Note: the PDK is modified. The flow below ran on ASAP7 with modified .lib files, in which the cells' delays, pin capacitances and power were randomly rescaled. The results are therefore not those of the original ASAP7. The other PDK files (.lef, .gds, wire RC) are unchanged.

[src/rtl/reaction_pkg.sv]
// Shared result codes, FSM state encoding and press-priority helper for reaction_judge.
package reaction_pkg;

    localparam logic [1:0] RES_NONE    = 2'b00;
    localparam logic [1:0] RES_HIT     = 2'b01;
    localparam logic [1:0] RES_WRONG   = 2'b10;
    localparam logic [1:0] RES_TIMEOUT = 2'b11;

    typedef enum logic {
        IDLE  = 1'b0,
        ARMED = 1'b1
    } state_e;

    // Maps a press vector to the action code of its lowest-index set bit.
    // Button i encodes action num_btn-1-i; an empty vector yields 0.
    function automatic logic [31:0] press_to_action(input logic [31:0] press,
                                                    input int unsigned num_btn);
        logic [31:0] act;
        act = '0;
        // Walk from high to low so the lowest set index is written last.
        for (int i = 31; i >= 0; i--) begin
            if ((i < num_btn) && press[i]) begin
                act = num_btn - 1 - i;
            end
        end
        return act;
    endfunction

endpackage

[src/rtl/btn_edge_detect.sv]
// Registers the button levels every cycle and flags rising edges.
module btn_edge_detect #(
    parameter int unsigned NUM_BTN = 4
) (
    input  logic               clk_i,
    input  logic               rst_i,
    input  logic [NUM_BTN-1:0] btn_i,
    output logic [NUM_BTN-1:0] press_o,
    output logic               any_press_o
);

    logic [NUM_BTN-1:0] btn_q;

    // Button history, updated in every FSM state.
    always_ff @(posedge clk_i) begin
        if (rst_i) begin
            btn_q <= '0;
        end else begin
            btn_q <= btn_i;
        end
    end

    // Rising edges only: a held button never produces a second press.
    always_comb begin
        press_o     = btn_i & ~btn_q;
        any_press_o = |press_o;
    end

endmodule

[src/rtl/reaction_judge.sv]
// Per-round answer judge: hit / wrong / timeout, saturating tallies, sticky game-over.
module reaction_judge
    import reaction_pkg::*;
#(
    parameter int unsigned NUM_BTN   = 4,
    parameter int unsigned ACT_W     = 2,
    parameter int unsigned WINDOW    = 50,
    parameter int unsigned WIN_W     = 8,
    parameter int unsigned CNT_W     = 8,
    parameter int unsigned MAX_WRONG = 10
) (
    input  logic               clk_i,
    input  logic               rst_i,
    input  logic               tick_i,
    input  logic               round_start_i,
    input  logic [ACT_W-1:0]   action_i,
    input  logic [NUM_BTN-1:0] btn_i,
    output logic [ACT_W-1:0]   operation_o,
    output logic               result_valid_o,
    output logic [1:0]         result_o,
    output logic [CNT_W-1:0]   right_time_o,
    output logic [CNT_W-1:0]   wrong_time_o,
    output logic               busy_o,
    output logic               game_over_o
);

    localparam logic [WIN_W-1:0] WinLast  = WIN_W'(WINDOW - 1);
    localparam logic [CNT_W-1:0] CntMax   = '1;
    localparam logic [CNT_W-1:0] MaxWrong = CNT_W'(MAX_WRONG);

    logic [NUM_BTN-1:0] press;
    logic               any_press;
    logic [ACT_W-1:0]   press_act;

    state_e             state_q;
    logic [ACT_W-1:0]   act_q;
    logic [WIN_W-1:0]   win_q;
    logic [ACT_W-1:0]   op_q;
    logic [1:0]         res_q;
    logic               valid_q;
    logic [CNT_W-1:0]   right_q, right_d;
    logic [CNT_W-1:0]   wrong_q, wrong_d;
    logic               over_q;

    btn_edge_detect #(
        .NUM_BTN (NUM_BTN)
    ) u_edge (
        .clk_i       (clk_i),
        .rst_i       (rst_i),
        .btn_i       (btn_i),
        .press_o     (press),
        .any_press_o (any_press)
    );

    // Priority-encoded press action and saturating tally increments.
    always_comb begin
        press_act = ACT_W'(press_to_action(32'(press), NUM_BTN));
        right_d   = (right_q == CntMax) ? right_q : right_q + CNT_W'(1);
        wrong_d   = (wrong_q == CntMax) ? wrong_q : wrong_q + CNT_W'(1);
    end

    // Round FSM with window counter, tallies and registered outputs.
    always_ff @(posedge clk_i) begin
        if (rst_i) begin
            state_q <= IDLE;
            act_q   <= '0;
            win_q   <= '0;
            op_q    <= '0;
            res_q   <= RES_NONE;
            valid_q <= 1'b0;
            right_q <= '0;
            wrong_q <= '0;
            over_q  <= 1'b0;
        end else begin
            valid_q <= 1'b0;
            case (state_q)
                IDLE: begin
                    if (round_start_i && !over_q) begin
                        act_q   <= action_i;
                        win_q   <= '0;
                        state_q <= ARMED;
                    end
                end
                ARMED: begin
                    // A press beats a coincident final tick.
                    if (any_press) begin
                        op_q    <= press_act;
                        valid_q <= 1'b1;
                        state_q <= IDLE;
                        if (press_act == act_q) begin
                            res_q   <= RES_HIT;
                            right_q <= right_d;
                        end else begin
                            res_q   <= RES_WRONG;
                            wrong_q <= wrong_d;
                            if (wrong_d >= MaxWrong) begin
                                over_q <= 1'b1;
                            end
                        end
                    end else if (tick_i) begin
                        win_q <= win_q + WIN_W'(1);
                        if (win_q == WinLast) begin
                            res_q   <= RES_TIMEOUT;
                            valid_q <= 1'b1;
                            state_q <= IDLE;
                            wrong_q <= wrong_d;
                            if (wrong_d >= MaxWrong) begin
                                over_q <= 1'b1;
                            end
                        end
                    end
                end
                default: state_q <= IDLE;
            endcase
        end
    end

    assign operation_o    = op_q;
    assign result_valid_o = valid_q;
    assign result_o       = res_q;
    assign right_time_o   = right_q;
    assign wrong_time_o   = wrong_q;
    assign busy_o         = (state_q == ARMED);
    assign game_over_o    = over_q;

endmodule

[config.mk]
export PLATFORM = asap7
export DESIGN_NAME = reaction_judge
export DESIGN_NICKNAME = d
export VERILOG_FILES = /design/src/rtl/reaction_pkg.sv /design/src/rtl/btn_edge_detect.sv /design/src/rtl/reaction_judge.sv
export SDC_FILE = /design/constraint.sdc
export NUM_CORES = 1
export LEC_CHECK = 0
export BUFFER_PORTS_ARGS = -buffer_cell BUFx4_ASAP7_75t_R
export CORE_MARGIN = 1.2
export CORE_UTILIZATION = 25
export CORNER = TC
export DETAILED_ROUTE_END_ITERATION = 10
export GPL_TIMING_DRIVEN = 0
export PLACE_DENSITY = 0.48
export SLEW_MARGIN = 20
export SYNTH_ARGS = -nofsm -noshare
export SYNTH_HDL_FRONTEND = slang
export SYNTH_HIERARCHICAL = 1
export SYNTH_MINIMUM_KEEP_SIZE = 0
export SYNTH_SLANG_ARGS = --single-unit
export TC_NLDM_LIB_FILES = /design/modified/asap7sc7p5t_AO_RVT_TT_nldm_211120.lib /design/modified/asap7sc7p5t_INVBUF_RVT_TT_nldm_220122.lib /design/modified/asap7sc7p5t_OA_RVT_TT_nldm_211120.lib /design/modified/asap7sc7p5t_SIMPLE_RVT_TT_nldm_211120.lib /design/modified/asap7sc7p5t_SEQ_RVT_TT_nldm_220123.lib
[constraint.sdc]
# times in ps, capacitances in fF
create_clock -name clk_i -period 620 [get_ports clk_i]
set_input_delay 124 -clock clk_i [delete_from_list [all_inputs] [get_ports clk_i]]
set_output_delay 124 -clock clk_i [all_outputs]
set_load 2 [all_outputs]
[asap7_excerpts/config.mk]
# Some lines of asap7/config.mk
# The design's config.mk overrides what is set with ?=.
export DONT_USE_CELLS          = *x1p*_ASAP7* *xp*_ASAP7*
export DONT_USE_CELLS          += SDF* ICG*
export MIN_ROUTING_LAYER       ?= M2
export MIN_CLK_ROUTING_LAYER   ?= M4
export MAX_ROUTING_LAYER       ?= M7
[asap7_excerpts/tech.lef]
# Some lines of asap7/lef/asap7_tech_1x_201209.lef
LAYER M1
  TYPE ROUTING ;
  DIRECTION VERTICAL ;
  PITCH 0.036 ;
  WIDTH 0.018 ;
END M1
LAYER M2
  TYPE ROUTING ;
  DIRECTION HORIZONTAL ;
  WIDTH 0.018 ;
  PITCH 0.045 0.036 ;
END M2
LAYER M3
  TYPE ROUTING ;
  DIRECTION VERTICAL ;
  PITCH 0.036 ;
  WIDTH 0.018 ;
END M3
LAYER M4
  TYPE ROUTING ;
  DIRECTION HORIZONTAL ;
  PITCH 0.048 ;
  WIDTH 0.024 ;
END M4
LAYER M5
  TYPE ROUTING ;
  DIRECTION VERTICAL ;
  PITCH 0.048 ;
  WIDTH 0.024 ;
END M5
LAYER M6
  TYPE ROUTING ;
  DIRECTION HORIZONTAL ;
  PITCH 0.064 ;
  WIDTH 0.032 ;
END M6
LAYER M7
  TYPE ROUTING ;
  DIRECTION VERTICAL ;
  PITCH 0.064 ;
  WIDTH 0.032 ;
  TYPE ROUTING ;
  DIRECTION VERTICAL ;
END M7
# Some lines of asap7/lef/asap7sc7p5t_28_R_1x_220121a.lef
SITE asap7sc7p5t
  CLASS CORE ;
  SIZE 0.054 BY 0.270 ;
END asap7sc7p5t
[asap7_excerpts/setRC.tcl]
# Some lines of asap7/setRC.tcl
# kohm/um and fF/um, for estimates until the routed wires are extracted.
set_layer_rc -layer M2 -resistance 4.62311E-02 -capacitance 1.84542E-01
set_layer_rc -layer M3 -resistance 3.63251E-02 -capacitance 1.53955E-01
set_layer_rc -layer M4 -resistance 2.03083E-02 -capacitance 1.89434E-01
set_layer_rc -layer M5 -resistance 1.93005E-02 -capacitance 1.71593E-01
set_layer_rc -layer M6 -resistance 1.18619E-02 -capacitance 1.76146E-01
set_layer_rc -layer M7 -resistance 1.25311E-02 -capacitance 1.47030E-01
set_wire_rc -signal -resistance 3.23151E-02 -capacitance 1.73323E-01
set_wire_rc -clock -resistance 5.13971E-02 -capacitance 1.44549E-01
[asap7_excerpts/modified/cells.lib]
/* modified .lib: these are not the original PDK's values */
/* Excerpt of the modified library that the flow read. Cells: for some kinds of gate, the type with
   the most total area after synthesis. It also covers part of the worst setup path after layout.
   Delay tables are given for some arcs of that path, cut to the rows and columns near its slews and
   loads. Where several tables fit an arc's edges, the slowest sets its delay; tables that set no
   delay on this path are left out. The other tables are samples, cut to their first index points.
   Units and nominal conditions, the same in each file, are given once. Other cells, attributes and
   tables are omitted. */
/* /design/modified/asap7sc7p5t_AO_RVT_TT_nldm_211120.lib (modified) */
library (asap7sc7p5t_AO_RVT_TT_nldm_211120) {
  delay_model : table_lookup;
  capacitive_load_unit (1,ff);
  leakage_power_unit : "1pW";
  time_unit : "1ps";
  voltage_unit : "1V";
  input_threshold_pct_fall : 50;
  input_threshold_pct_rise : 50;
  nom_voltage : 0.7;
  output_threshold_pct_fall : 50;
  output_threshold_pct_rise : 50;
  slew_lower_threshold_pct_fall : 10;
  slew_lower_threshold_pct_rise : 10;
  slew_upper_threshold_pct_fall : 90;
  slew_upper_threshold_pct_rise : 90;
  lu_table_template (delay_template_7x7_x1) {
    variable_1 : input_net_transition;
    variable_2 : total_output_net_capacitance;
  }
  cell (AO21x1_ASAP7_75t_R) {
    area : 0.08748;
    leakage_power () {
      value : 80.0798;
    }
    pin (Y) {
      direction : output;
      function : "(A1 * A2) + (B)";
      timing () {
        related_pin : "A1";
        timing_sense : positive_unate;
        timing_type : combinational;
        cell_rise (delay_template_7x7_x1) {
          index_1 ("5, 10, 20");
          index_2 ("0.72, 1.44, 2.88");
          values ( \
            "16.6602, 19.9302, 25.8721", \
            "17.7672, 21.0356, 26.9721", \
            "19.8007, 23.0725, 29.0211" \
          );
        }
      }
    }
    pin (A1) {
      direction : input;
      capacitance : 0.483742;
    }
    pin (A2) {
      direction : input;
      capacitance : 0.495917;
    }
    pin (B) {
      direction : input;
      capacitance : 0.496541;
    }
  }
}
/* /design/modified/asap7sc7p5t_INVBUF_RVT_TT_nldm_220122.lib (modified) */
library (asap7sc7p5t_INVBUF_RVT_TT_nldm_211120) {
  lu_table_template (delay_template_7x7_x1) {
    variable_1 : input_net_transition;
    variable_2 : total_output_net_capacitance;
  }
  power_lut_template (power_template_7x7_x1) {
    variable_1 : input_transition_time;
    variable_2 : total_output_net_capacitance;
  }
  cell (BUFx2_ASAP7_75t_R) {
    area : 0.0729;
    leakage_power () {
      value : 151.433;
    }
    pin (Y) {
      direction : output;
      function : "A";
    }
    pin (A) {
      direction : input;
      capacitance : 0.443452;
    }
  }
  cell (BUFx3_ASAP7_75t_R) {
    area : 0.08748;
    pin (Y) {
      direction : output;
      function : "A";
      timing () {
        related_pin : "A";
        timing_sense : positive_unate;
        timing_type : combinational;
        cell_fall (delay_template_7x7_x1) {
          index_1 ("5, 10, 20, 40");
          index_2 ("2.88, 5.76, 11.52");
          values ( \
            "17.9234, 21.4941, 27.8116", \
            "19.5381, 23.1074, 29.4464", \
            "23.0246, 26.5742, 32.7523", \
            "29.0297, 32.697, 39.0595" \
          );
        }
      }
    }
    pin (A) {
      direction : input;
      capacitance : 0.52256;
    }
  }
  cell (INVx1_ASAP7_75t_R) {
    area : 0.04374;
    leakage_power () {
      value : 59.8558;
    }
    pin (Y) {
      direction : output;
      function : "!A";
      timing () {
        related_pin : "A";
        timing_sense : negative_unate;
        timing_type : combinational;
        cell_rise (delay_template_7x7_x1) {
          index_1 ("5, 10, 20");
          index_2 ("0.72, 1.44");
          values ( \
            "7.25251, 10.3333", \
            "9.13433, 12.1967", \
            "12.1729, 16.032" \
          );
        }
      }
      internal_power () {
        related_pin : "A";
        rise_power (power_template_7x7_x1) {
          index_1 ("5, 10, 20");
          index_2 ("0.72, 1.44");
          values ( \
            "0.105771, 0.108539", \
            "0.101126, 0.103737", \
            "0.0994975, 0.101148" \
          );
        }
      }
    }
    pin (A) {
      direction : input;
      capacitance : 0.421551;
    }
  }
}
/* /design/modified/asap7sc7p5t_OA_RVT_TT_nldm_211120.lib (modified) */
library (asap7sc7p5t_OA_RVT_TT_nldm_211120) {
  lu_table_template (delay_template_7x7_x1) {
    variable_1 : input_net_transition;
    variable_2 : total_output_net_capacitance;
  }
  cell (OA211x2_ASAP7_75t_R) {
    area : 0.11664;
    leakage_power () {
      value : 93.4831;
    }
    pin (Y) {
      direction : output;
      function : "(A1 * B * C) + (A2 * B * C)";
      timing () {
        related_pin : "A1";
        timing_sense : positive_unate;
        timing_type : combinational;
        cell_rise (delay_template_7x7_x1) {
          index_1 ("5, 10, 20");
          index_2 ("1.44, 2.88, 5.76");
          values ( \
            "30.2171, 35.026, 43.0549", \
            "31.8355, 36.6504, 44.6699", \
            "35.3906, 40.1881, 48.1838" \
          );
        }
      }
    }
    pin (A1) {
      direction : input;
      capacitance : 0.439283;
    }
    pin (A2) {
      direction : input;
      capacitance : 0.465217;
    }
    pin (B) {
      direction : input;
      capacitance : 0.354431;
    }
    pin (C) {
      direction : input;
      capacitance : 0.364009;
    }
  }
}
/* /design/modified/asap7sc7p5t_SIMPLE_RVT_TT_nldm_211120.lib (modified) */
library (asap7sc7p5t_SIMPLE_RVT_TT_nldm_211120) {
  lu_table_template (delay_template_7x7_x1) {
    variable_1 : input_net_transition;
    variable_2 : total_output_net_capacitance;
  }
  power_lut_template (power_template_7x7_x1) {
    variable_1 : input_transition_time;
    variable_2 : total_output_net_capacitance;
  }
  cell (AND2x2_ASAP7_75t_R) {
    area : 0.08748;
    leakage_power () {
      value : 83.8802;
    }
    pin (Y) {
      direction : output;
      function : "(A * B)";
    }
    pin (A) {
      direction : input;
      capacitance : 0.434993;
    }
    pin (B) {
      direction : input;
      capacitance : 0.47369;
    }
  }
  cell (AND2x4_ASAP7_75t_R) {
    area : 0.1458;
    pin (Y) {
      direction : output;
      function : "(A * B)";
      timing () {
        related_pin : "B";
        timing_sense : positive_unate;
        timing_type : combinational;
        cell_fall (delay_template_7x7_x1) {
          index_1 ("5, 10, 20");
          index_2 ("2.88, 5.76");
          values ( \
            "19.5983, 22.8426", \
            "21.3498, 24.6298", \
            "25.2363, 28.5092" \
          );
        }
      }
    }
    pin (A) {
      direction : input;
      capacitance : 0.920538;
    }
    pin (B) {
      direction : input;
      capacitance : 0.887775;
    }
  }
  cell (NAND2x1_ASAP7_75t_R) {
    area : 0.08748;
    leakage_power () {
      value : 64.7772;
    }
    pin (Y) {
      direction : output;
      function : "(!A) + (!B)";
      timing () {
        related_pin : "A";
        timing_sense : negative_unate;
        timing_type : combinational;
        cell_rise (delay_template_7x7_x1) {
          index_1 ("5, 10, 20");
          index_2 ("0.72, 1.44, 2.88");
          values ( \
            "11.311, 14.542, 20.8439", \
            "13.1808, 16.5179, 22.7987", \
            "17.1683, 20.4424, 26.801" \
          );
        }
      }
    }
    pin (A) {
      direction : input;
      capacitance : 0.831754;
    }
    pin (B) {
      direction : input;
      capacitance : 0.831878;
    }
  }
  cell (NOR2x1_ASAP7_75t_R) {
    area : 0.08748;
    leakage_power () {
      value : 63.1884;
    }
    pin (Y) {
      direction : output;
      function : "(!A * !B)";
      timing () {
        related_pin : "A";
        timing_sense : negative_unate;
        timing_type : combinational;
        cell_rise (delay_template_7x7_x1) {
          index_1 ("5, 10, 20");
          index_2 ("0.72, 1.44");
          values ( \
            "10.8255, 14.098", \
            "12.5793, 15.8777", \
            "15.3639, 19.0341" \
          );
        }
      }
    }
    pin (A) {
      direction : input;
      capacitance : 0.690938;
    }
    pin (B) {
      direction : input;
      capacitance : 0.701854;
    }
  }
  cell (OR3x1_ASAP7_75t_R) {
    area : 0.08748;
    leakage_power () {
      value : 76.0656;
    }
    pin (Y) {
      direction : output;
      function : "(A) + (B) + (C)";
      internal_power () {
        related_pin : "C";
        rise_power (power_template_7x7_x1) {
          index_1 ("5, 10");
          index_2 ("0.72, 1.44");
          values ( \
            "0.0647209, 0.0674288", \
            "0.0623347, 0.0649922" \
          );
        }
      }
    }
    pin (A) {
      direction : input;
      capacitance : 0.443632;
    }
    pin (B) {
      direction : input;
      capacitance : 0.414797;
    }
    pin (C) {
      direction : input;
      capacitance : 0.415011;
    }
  }
  cell (OR5x1_ASAP7_75t_R) {
    area : 0.11664;
    pin (Y) {
      direction : output;
      function : "(A) + (B) + (C) + (D) + (E)";
      timing () {
        related_pin : "E";
        timing_sense : positive_unate;
        timing_type : combinational;
        cell_fall (delay_template_7x7_x1) {
          index_1 ("10, 20, 40");
          index_2 ("0.72, 1.44");
          values ( \
            "53.5096, 58.7086", \
            "55.677, 60.882", \
            "59.3922, 64.613" \
          );
        }
      }
    }
    pin (A) {
      direction : input;
      capacitance : 0.387496;
    }
    pin (B) {
      direction : input;
      capacitance : 0.35225;
    }
    pin (C) {
      direction : input;
      capacitance : 0.351004;
    }
    pin (D) {
      direction : input;
      capacitance : 0.351477;
    }
    pin (E) {
      direction : input;
      capacitance : 0.379458;
    }
  }
  cell (XNOR2x2_ASAP7_75t_R) {
    area : 0.16038;
    leakage_power () {
      value : 158.48;
    }
    pin (Y) {
      direction : output;
      function : "(A * B) + (!A * !B)";
    }
    pin (A) {
      direction : input;
      capacitance : 0.680859;
    }
    pin (B) {
      direction : input;
      capacitance : 0.658244;
    }
  }
  cell (XOR2x2_ASAP7_75t_R) {
    area : 0.16038;
    pin (Y) {
      direction : output;
      function : "(A * !B) + (!A * B)";
      timing () {
        related_pin : "B";
        timing_sense : negative_unate;
        timing_type : combinational;
        when : "A";
        cell_rise (delay_template_7x7_x1) {
          index_1 ("10, 20, 40");
          index_2 ("1.44, 2.88, 5.76");
          values ( \
            "32.2184, 35.7816, 41.8821", \
            "35.475, 39.0377, 45.1564", \
            "40.9988, 44.6233, 50.738" \
          );
        }
      }
    }
    pin (A) {
      direction : input;
      capacitance : 0.644586;
    }
    pin (B) {
      direction : input;
      capacitance : 0.680422;
    }
  }
}
/* /design/modified/asap7sc7p5t_SEQ_RVT_TT_nldm_220123.lib (modified) */
library (asap7sc7p5t_SEQ_RVT_TT_nldm_220123) {
  lu_table_template (delay_template_7x7) {
    variable_1 : input_net_transition;
    variable_2 : total_output_net_capacitance;
  }
  power_lut_template (passive_power_template_7x1) {
    variable_1 : input_transition_time;
  }
  cell (DFFHQNx1_ASAP7_75t_R) {
    area : 0.2916;
    leakage_power () {
      value : 275.684;
    }
    pin (QN) {
      direction : output;
      function : "IQN";
      timing () {
        related_pin : "CLK";
        timing_sense : non_unate;
        timing_type : rising_edge;
        cell_rise (delay_template_7x7) {
          index_1 ("5, 10");
          index_2 ("0.72, 1.44");
          values ( \
            "37.5085, 41.4068", \
            "38.889, 42.7918" \
          );
        }
      }
    }
    pin (CLK) {
      direction : input;
      capacitance : 0.332315;
      internal_power () {
        when : "(!D * !QN)";
        fall_power (passive_power_template_7x1) {
          index_1 ("5, 10, 20");
          values ( \
            "0.361517, 0.359355, 0.355639" \
          );
        }
      }
    }
    pin (D) {
      direction : input;
      capacitance : 0.391175;
    }
    ff (IQN,IQNN) {
      clocked_on : "CLK";
      next_state : "!D";
    }
  }
}
Results with the modified .lib:
**After elaboration in Yosys (flattened, before gate mapping)**

Index checks and enable logic that the tools add are counted.

- Bits in registers: 37
- Latch bits: 0
- Memory bits (writable): 0
- ROM bits: 0
- Bits of input ports: 10
- Output and inout port bits: 23
- Logic and storage cells: 67
- Memories: 0

- $add $sub $neg: 3
- Multipliers: 0
- Divide/modulo/power cells: 0
- $lt $le $gt $ge: 1
- Equality and inequality tests: 8
- Shift operators: 0
- Mux-type cells: 29
- Bitwise gates (word level): 4
- Reductions and logical operators: 12

Operators by type and width:

| kind | number |
|---|---|
| $mux W8 | 8 |
| $add A8 B1 Y8 const B | 3 |
| $eq A8 B8 Y1 const B | 2 |
| $pmux W8 S2 | 1 |
| $mux W1 | 13 |
| $mux W2 | 6 |
| $eq A8 B6 Y1 const B | 1 |
| $ge A8 B4 Y1 const B | 1 |
| $ne A2 B2 Y1 const B | 4 |
| $reduce_and A4 Y1 | 2 |
| $reduce_and A3 Y1 | 2 |
| $and A4 B4 Y4 | 1 |
| $not A4 Y4 | 1 |
| $reduce_and A2 Y1 | 2 |
| $reduce_bool A2 Y1 | 2 |
| $reduce_or A4 Y1 | 1 |
| $eq A2 B2 Y1 | 1 |
| $not A1 Y1 | 2 |
| $pmux W1 S2 | 1 |
| $reduce_or A2 Y1 | 1 |
| $logic_and A1 B1 Y1 | 1 |
| $logic_not A1 Y1 | 1 |

**Logic depth before layout (Yosys ltp)**

- Depth after elaboration: 8
- Depth in mapped cells: 10
- Gate-level depth less buffers: 7

**Hierarchy**

Netlist, hierarchy kept.

Modules (own cells, without submodules):

| module | instances | cells an instance | area an instance (sq um) | seq. area each (sq um) |
|---|---|---|---|---|
| reaction_judge | 1 | 204 | 24.582 | 9.623 |
| btn_edge_detect | 1 | 15 | 2.333 | 1.166 |

**Worst setup path before layout**

Ideal clock, no wire load.

- Kind: in2reg
- Start point: in btn_i[1]
- End point: reg win_q[7]
- Setup time: 13.1 ps
- Arrival time: 391.3 ps
- Required time: 606.9 ps
- Path slack: 215.5 ps
- Stages on the path: 9
- Buffers on the path: 2
- Path through: AND2x4 -> OR4x1 -> BUFx3 -> OR3x1 -> BUFx2 -> AND2x2 -> OR5x1 -> XOR2x2 -> AND2x2

- Cells in the longest elaborated chain, start to end: 4

RTL lines:

| what | RTL line | RTL |
|---|---|---|
| start: declaration | reaction_judge.sv:17 | `input logic [NUM_BTN-1:0] btn_i,` |
| $and A4 B4 Y4 | btn_edge_detect.sv:25 | `press_o = btn_i & ~btn_q;` |
| $reduce_or A4 Y1 | btn_edge_detect.sv:26 | `any_press_o = \|press_o;` |
| named net any_press | reaction_judge.sv:32 | `logic any_press;` |
| $ne A2 B2 Y1 (no source line) | - |  |
| $reduce_and A3 Y1 (no source line) | - |  |
| end signal: assignment | reaction_judge.sv:101 | `win_q <= win_q + WIN_W'(1);` |
| end: declaration | reaction_judge.sv:37 | `logic [WIN_W-1:0] win_q;` |

The timed path passes the listed nets, and every way through them passes these cells.
A chain may end at the register's enable or synchronous reset.

**Worst setup path after layout**

- Start point: in btn_i[1]
- End point: reg win_q[7]

- Cells in the longest elaborated chain, start to end: 4

RTL lines:

| what | RTL line | RTL |
|---|---|---|
| $and A4 B4 Y4 | btn_edge_detect.sv:25 |  |
| named net press[1] | reaction_judge.sv:31 | `logic [NUM_BTN-1:0] press;` |
| $reduce_or A4 Y1 | btn_edge_detect.sv:26 |  |
| named net any_press | reaction_judge.sv:32 |  |
| $ne A2 B2 Y1 (no source line) | - |  |
| $reduce_and A3 Y1 (no source line) | - |  |

The timed path passes the listed nets, and every way through them passes these cells.

**The excerpt's cells in the synthesized netlist**

Cells by type:

| cell type | number | area of all instances (sq um) |
|---|---|---|
| DFFHQNx1 | 37 | 10.789 |
| INVx1 | 41 | 1.793 |
| OR3x1 | 19 | 1.662 |
| OA211x2 | 12 | 1.400 |
| AND2x2 | 13 | 1.137 |
| BUFx2 | 10 | 0.729 |
| AO21x1 | 7 | 0.612 |
| AND2x4 | 4 | 0.583 |
| NOR2x1 | 6 | 0.525 |
| NAND2x1 | 5 | 0.437 |
| BUFx3 | 4 | 0.350 |
| OR5x1 | 3 | 0.350 |
| XNOR2x2 | 2 | 0.321 |
| XOR2x2 | 1 | 0.160 |
| other types (14) | 55 | 6.065 |
| total | 219 | 26.915 |

**Slew, load and delay along the final worst setup path**

With extracted wires. A load is pins plus wire; the timer also models wire resistance, so a delay can differ from the table's value at that load.

- Kind: in2reg
- Arrival at the input port: 124.0 ps

Arcs:

| cell type | arc | edge in and out | input wire delay (ps) | input transition (ps) | fanout | load (fF) | cell delay (ps) | output arrival (ps) |
|---|---|---|---|---|---|---|---|---|
| BUFx4 | A->Y | fall->fall | 0.0 | 0.1 | 2 | 1.63 | 21.8 | 145.9 |
| AND2x4 | B->Y | fall->fall | 0.2 | 10.4 | 6 | 3.22 | 21.7 | 167.8 |
| OR4x1 | C->Y | fall->fall | 0.3 | 11.4 | 1 | 0.56 | 41.8 | 209.9 |
| BUFx3 | A->Y | fall->fall | 0.0 | 14.5 | 6 | 3.76 | 22.0 | 231.9 |
| OR3x1 | B->Y | fall->fall | 0.6 | 13.2 | 1 | 0.48 | 32.3 | 264.8 |
| BUFx2 | A->Y | fall->fall | 0.0 | 12.1 | 8 | 5.29 | 26.7 | 291.5 |
| AND2x2 | A->Y | fall->fall | 0.6 | 22.3 | 2 | 1.36 | 27.8 | 319.9 |
| OR5x1 | E->Y | fall->fall | 0.0 | 11.1 | 1 | 0.83 | 54.5 | 374.5 |
| XOR2x2 | B->Y | fall->rise | 0.1 | 19.2 | 1 | 0.56 | 33.0 | 407.6 |
| AND2x2 | B->Y | rise->rise | 0.0 | 8.3 | 1 | 0.50 | 19.4 | 427.0 |

- Arrival time: 427.0 ps
- Required time: 654.8 ps
- Path slack: 227.8 ps

Results with the modified .lib:
==> results by group <==
Setup path
  • Crit-path max cell delay: 55 ps
  • Largest fanout on the critical path: 8
  • Worst Path Buf+Inv: 3
  • Startpoint types: primary input
  • Cell Chain, Critical Path: BUFx4 > AND2x4 > OR4x1 > BUFx3 > OR3x1 > BUFx2 > AND2x2 > OR5x1 > XOR2x2 > AND2x2
  • R2R cell count: 9
  • Critical-path top delay cell: OR5x1
  • Cell family with most CP delay: simple AND/OR/NAND/NOR gates
  • Crit-path most repeated cell: AND2x2
  • Critical path depth: 10
  • Crit path kind: in -> reg
  • Critical Path RT: 655 ps
  • CP Capture Type: register
  • CP arrival: 427 ps

Clocking
  • H-tree levels: 2
  • Worst-skew pair later-pin latency: 46 ps
  • CTS Hold Bufs: 0
  • Clock slew seen by the registers of the worst setup and hold paths: roughly 25 ps
  • Post-CTS resize count: 0
  • Maximum clock path buffer count: 2
  • Root buffer cell: BUFx2
  • Num CTS Buffers: 5
  • Setup Fix Bufs, Post-CTS: 0
  • CTS tree: built
  • Num Clock Sinks: 37

Placed design
  • IO buf count: 32
  • HPWL after detailed placement: 388 µm
  • Placer congestion estimate: 0.532

STA
  • Post-route clock period utilization: a little over three fifths
  • Max Freq: between 2 and 3 GHz
  • Least-Margin Pin Slew: 64.3 ps
  • Final hold vios: 0
  • Min cycle time layout: about 400 ps
  • Max-slew headroom: 79.9%
  • Slew Limit Fails: 0
  • Clock Skews: 4.35 ps
  • Final TNS setup: 0 ps
  • Unrepaired setup endpoints after global routing: no
  • Setup violations, final: 0

Cells and area
  • Antenna diodes: 0
  • Layout Utilization: 32.0%
  • Layout Nets: approximately 270
  • Layout filler cell count: 535
  • Layout area overhead: 22.3%
  • Layout cell share with drive strength beyond 1: 38.4%

Min path
  • WHS Path Cells: 1
  • Hold crit path type: reg -> reg

Floorplanning
  • # rows: 37
  • Die area: 163 µm²
  • # IOs: 33
  • Die Wd: 12.8 µm
  • Die height: 12.8 µm
  • Core area: 103 µm²
  • Initial Util: 26.1%

Synthesis
  • Syn Area/Cell: 0.123 µm²
  • Synthesized area: around 27 µm²
  • Post-synth net total: 229
  • Library cells used by synthesis: 28
  • FF+latch count, synth: 37
  • Sequential area share after synthesis: 40.1%
  • Yosys warnings: 33
  • Cell count after synthesis: 219

Drt
  • Pre-antenna DRT Iters: 4
  • DR vias/cell: 5.67
  • Routed M3 length: 208 µm
  • M4 routed WL: 39 µm
  • ANT nets after route: 0
  • Detailed router's first-iteration violation count: 30
  • Routed WL: a little over 500 µm
  • DR WL/cell: 1.53 µm
  • Total number of vias: 1884
  • DRC Markers: 0
  • M2 Routed Length: ~240 µm

GRT
  • First-pass GRT wire length: 822 µm
  • Largest net degree at the start of global routing: 11
  • GRT Residual Overflow: 0
  • Vias in the first global route: 1808
  • GRT Overall Usage: 3.83%

Outcome
  • Outcome: finished clean

Power and ir drop
  • Leakage dissipation: 29.9 nW
  • Maximum VDD drop: 0.674 mV
  • P per Cell Area: 3120 mW/mm²

Run
  • Max-Cap Viols: 0
Yosys cell counts:
master	count	area share, %
AND5x1	2	0.87
NOR3x1	1	0.60
AOI21x1	4	1.7
OR2x2	6	2.0
BUFx6f	1	0.54
OR3x1	19	6.2
BUFx2	10	2.7
DFFHQNx1	37	40
OA211x2	12	5.2
AND2x4	4	2.2
AOI211x1	3	2.0
AO32x2	1	0.49
INVx1	41	6.7
AND3x1	9	2.9
INVx2	1	0.22
XNOR2x2	2	1.2
BUFx3	4	1.3
NOR2x1	6	2.0
NAND2x1	5	1.6
AO21x1	7	2.3
OR5x1	3	1.3
XOR2x2	1	0.60
OAI21x1	12	5.2
AND4x1	2	0.76
OR4x1	6	2.3
AND2x2	13	4.2
OA21x2	6	2.3
AOI221x1	1	0.76
power by group:
part | internal [mW] | switching [mW] | leakage [nW] | total [mW]
Sequential | 0.0466 | 0.00202 | 9.83 | 0.0486
Clock | 0.0138 | 0.0183 | 0.674 | 0.0321
Combinational | 0.0111 | 0.0108 | 19.4 | 0.0220
worst register-to-register path: cells and delay by family (launching register included):
kind	cells	stage delay [ps]
and+or+nand+nor	6	203
buffers and inverters	2	49
DFF	1	43
xor gates and xnor gates	1	33
layer usage:
metal  global-route usage, %  share of wire (%)  up-vias
M7                         0                  0        -
M6                         0                  0        0
M5                      1.15                3.0        0
M4                      1.93                7.7       17
M3                      6.59                 41       71
M2                      9.19                 48      995
M1                         -                  -      801
per-stage QoR:
| stage | power, mW | cells | area (µm²) | worst slack (ps) | hold slack [ps] |
|---|---|---|---|---|---|
| final | 0.103 | 332 | 32.9 | 228 | 45.1 |
| after detailed placement | 0.0728 | 325 | 32.3 | 179 | 45.1 |
| after global placement | 0.0728 | 325 | 32.3 | 180 | 44.6 |
| after CTS | 0.104 | 332 | 32.9 | 229 | 44.7 |
| after floorplan | 0.0657 | 219 | 26.9 | 216 | 42.0 |
| after global routing | 0.107 | 332 | 32.9 | 225 | 46.6 |
worst paths after layout:
path	startpoint	to	slack, ps
min reg2reg	right_time_o[7]	right_time_o[7]	45
min	right_time_o[7]	right_time_o[7]	45
max	btn_i[1]	win_q[7]	228
max reg2reg	u_edge/btn_q[1]	win_q[7]	284
area by class of cell:
cell class | instances | area (µm²) | share of cell area, %
Sequential cell | 37 | 10.8 | 32.8
Tap cell | 74 | 2.16 | 6.55
Clock inverter | 1 | 0.0437 | 0.133
Timing Repair Buffer | 32 | 3.27 | 9.92
Multi-Input combinational cell | 125 | 13.0 | 39.6
Clock buffer | 6 | 0.539 | 1.64
Buffer | 15 | 1.22 | 3.72
Inverter | 42 | 1.85 | 5.62
registers in the layout, summed over array words and instances, names as in the netlist:
| name | count |
|---|---|
| busy_o | 1 |
| result_o | 2 |
| u_edge/btn_q | 4 |
| right_time_o | 8 |
| operation_o | 2 |
| win_q | 8 |
| act_q | 2 |
| game_over_o | 1 |
| wrong_time_o | 8 |
| result_valid_o | 1 |
cells by family after synthesis:
family                    share of synthesized area, %
buffers and inverters                             11.4
xor gates and xnor gates                          1.79
AOI/OAI and AO/OA                                 19.9
and+or+nand+nor                                   26.8
DFF                                               40.1
cell usage in the layout, fill, tap and decap left out, types with 2 or more instances in the layout:
cell type / Yosys / final
INVx1: 41 / 42
DFFHQNx1: 37 / 37
OR5x1: 3 / 3
OR4x1: 6 / 6
AND4x1: 2 / 2
OR2x2: 6 / 6
AOI21x1: 4 / 4
AND2x4: 4 / 4
AO21x1: 7 / 7
OA21x2: 6 / 6
NAND2x1: 5 / 5
NOR2x1: 6 / 6
BUFx2: 10 / 15
BUFx4: 0 / 32
AND5x1: 2 / 2
AND3x1: 9 / 9
BUFx3: 4 / 4
AND2x2: 13 / 13
OA211x2: 12 / 12
XNOR2x2: 2 / 2
AOI211x1: 3 / 3
OR3x1: 19 / 19
OAI21x1: 12 / 12
Note: power is estimated with default switching activity, not from simulation.
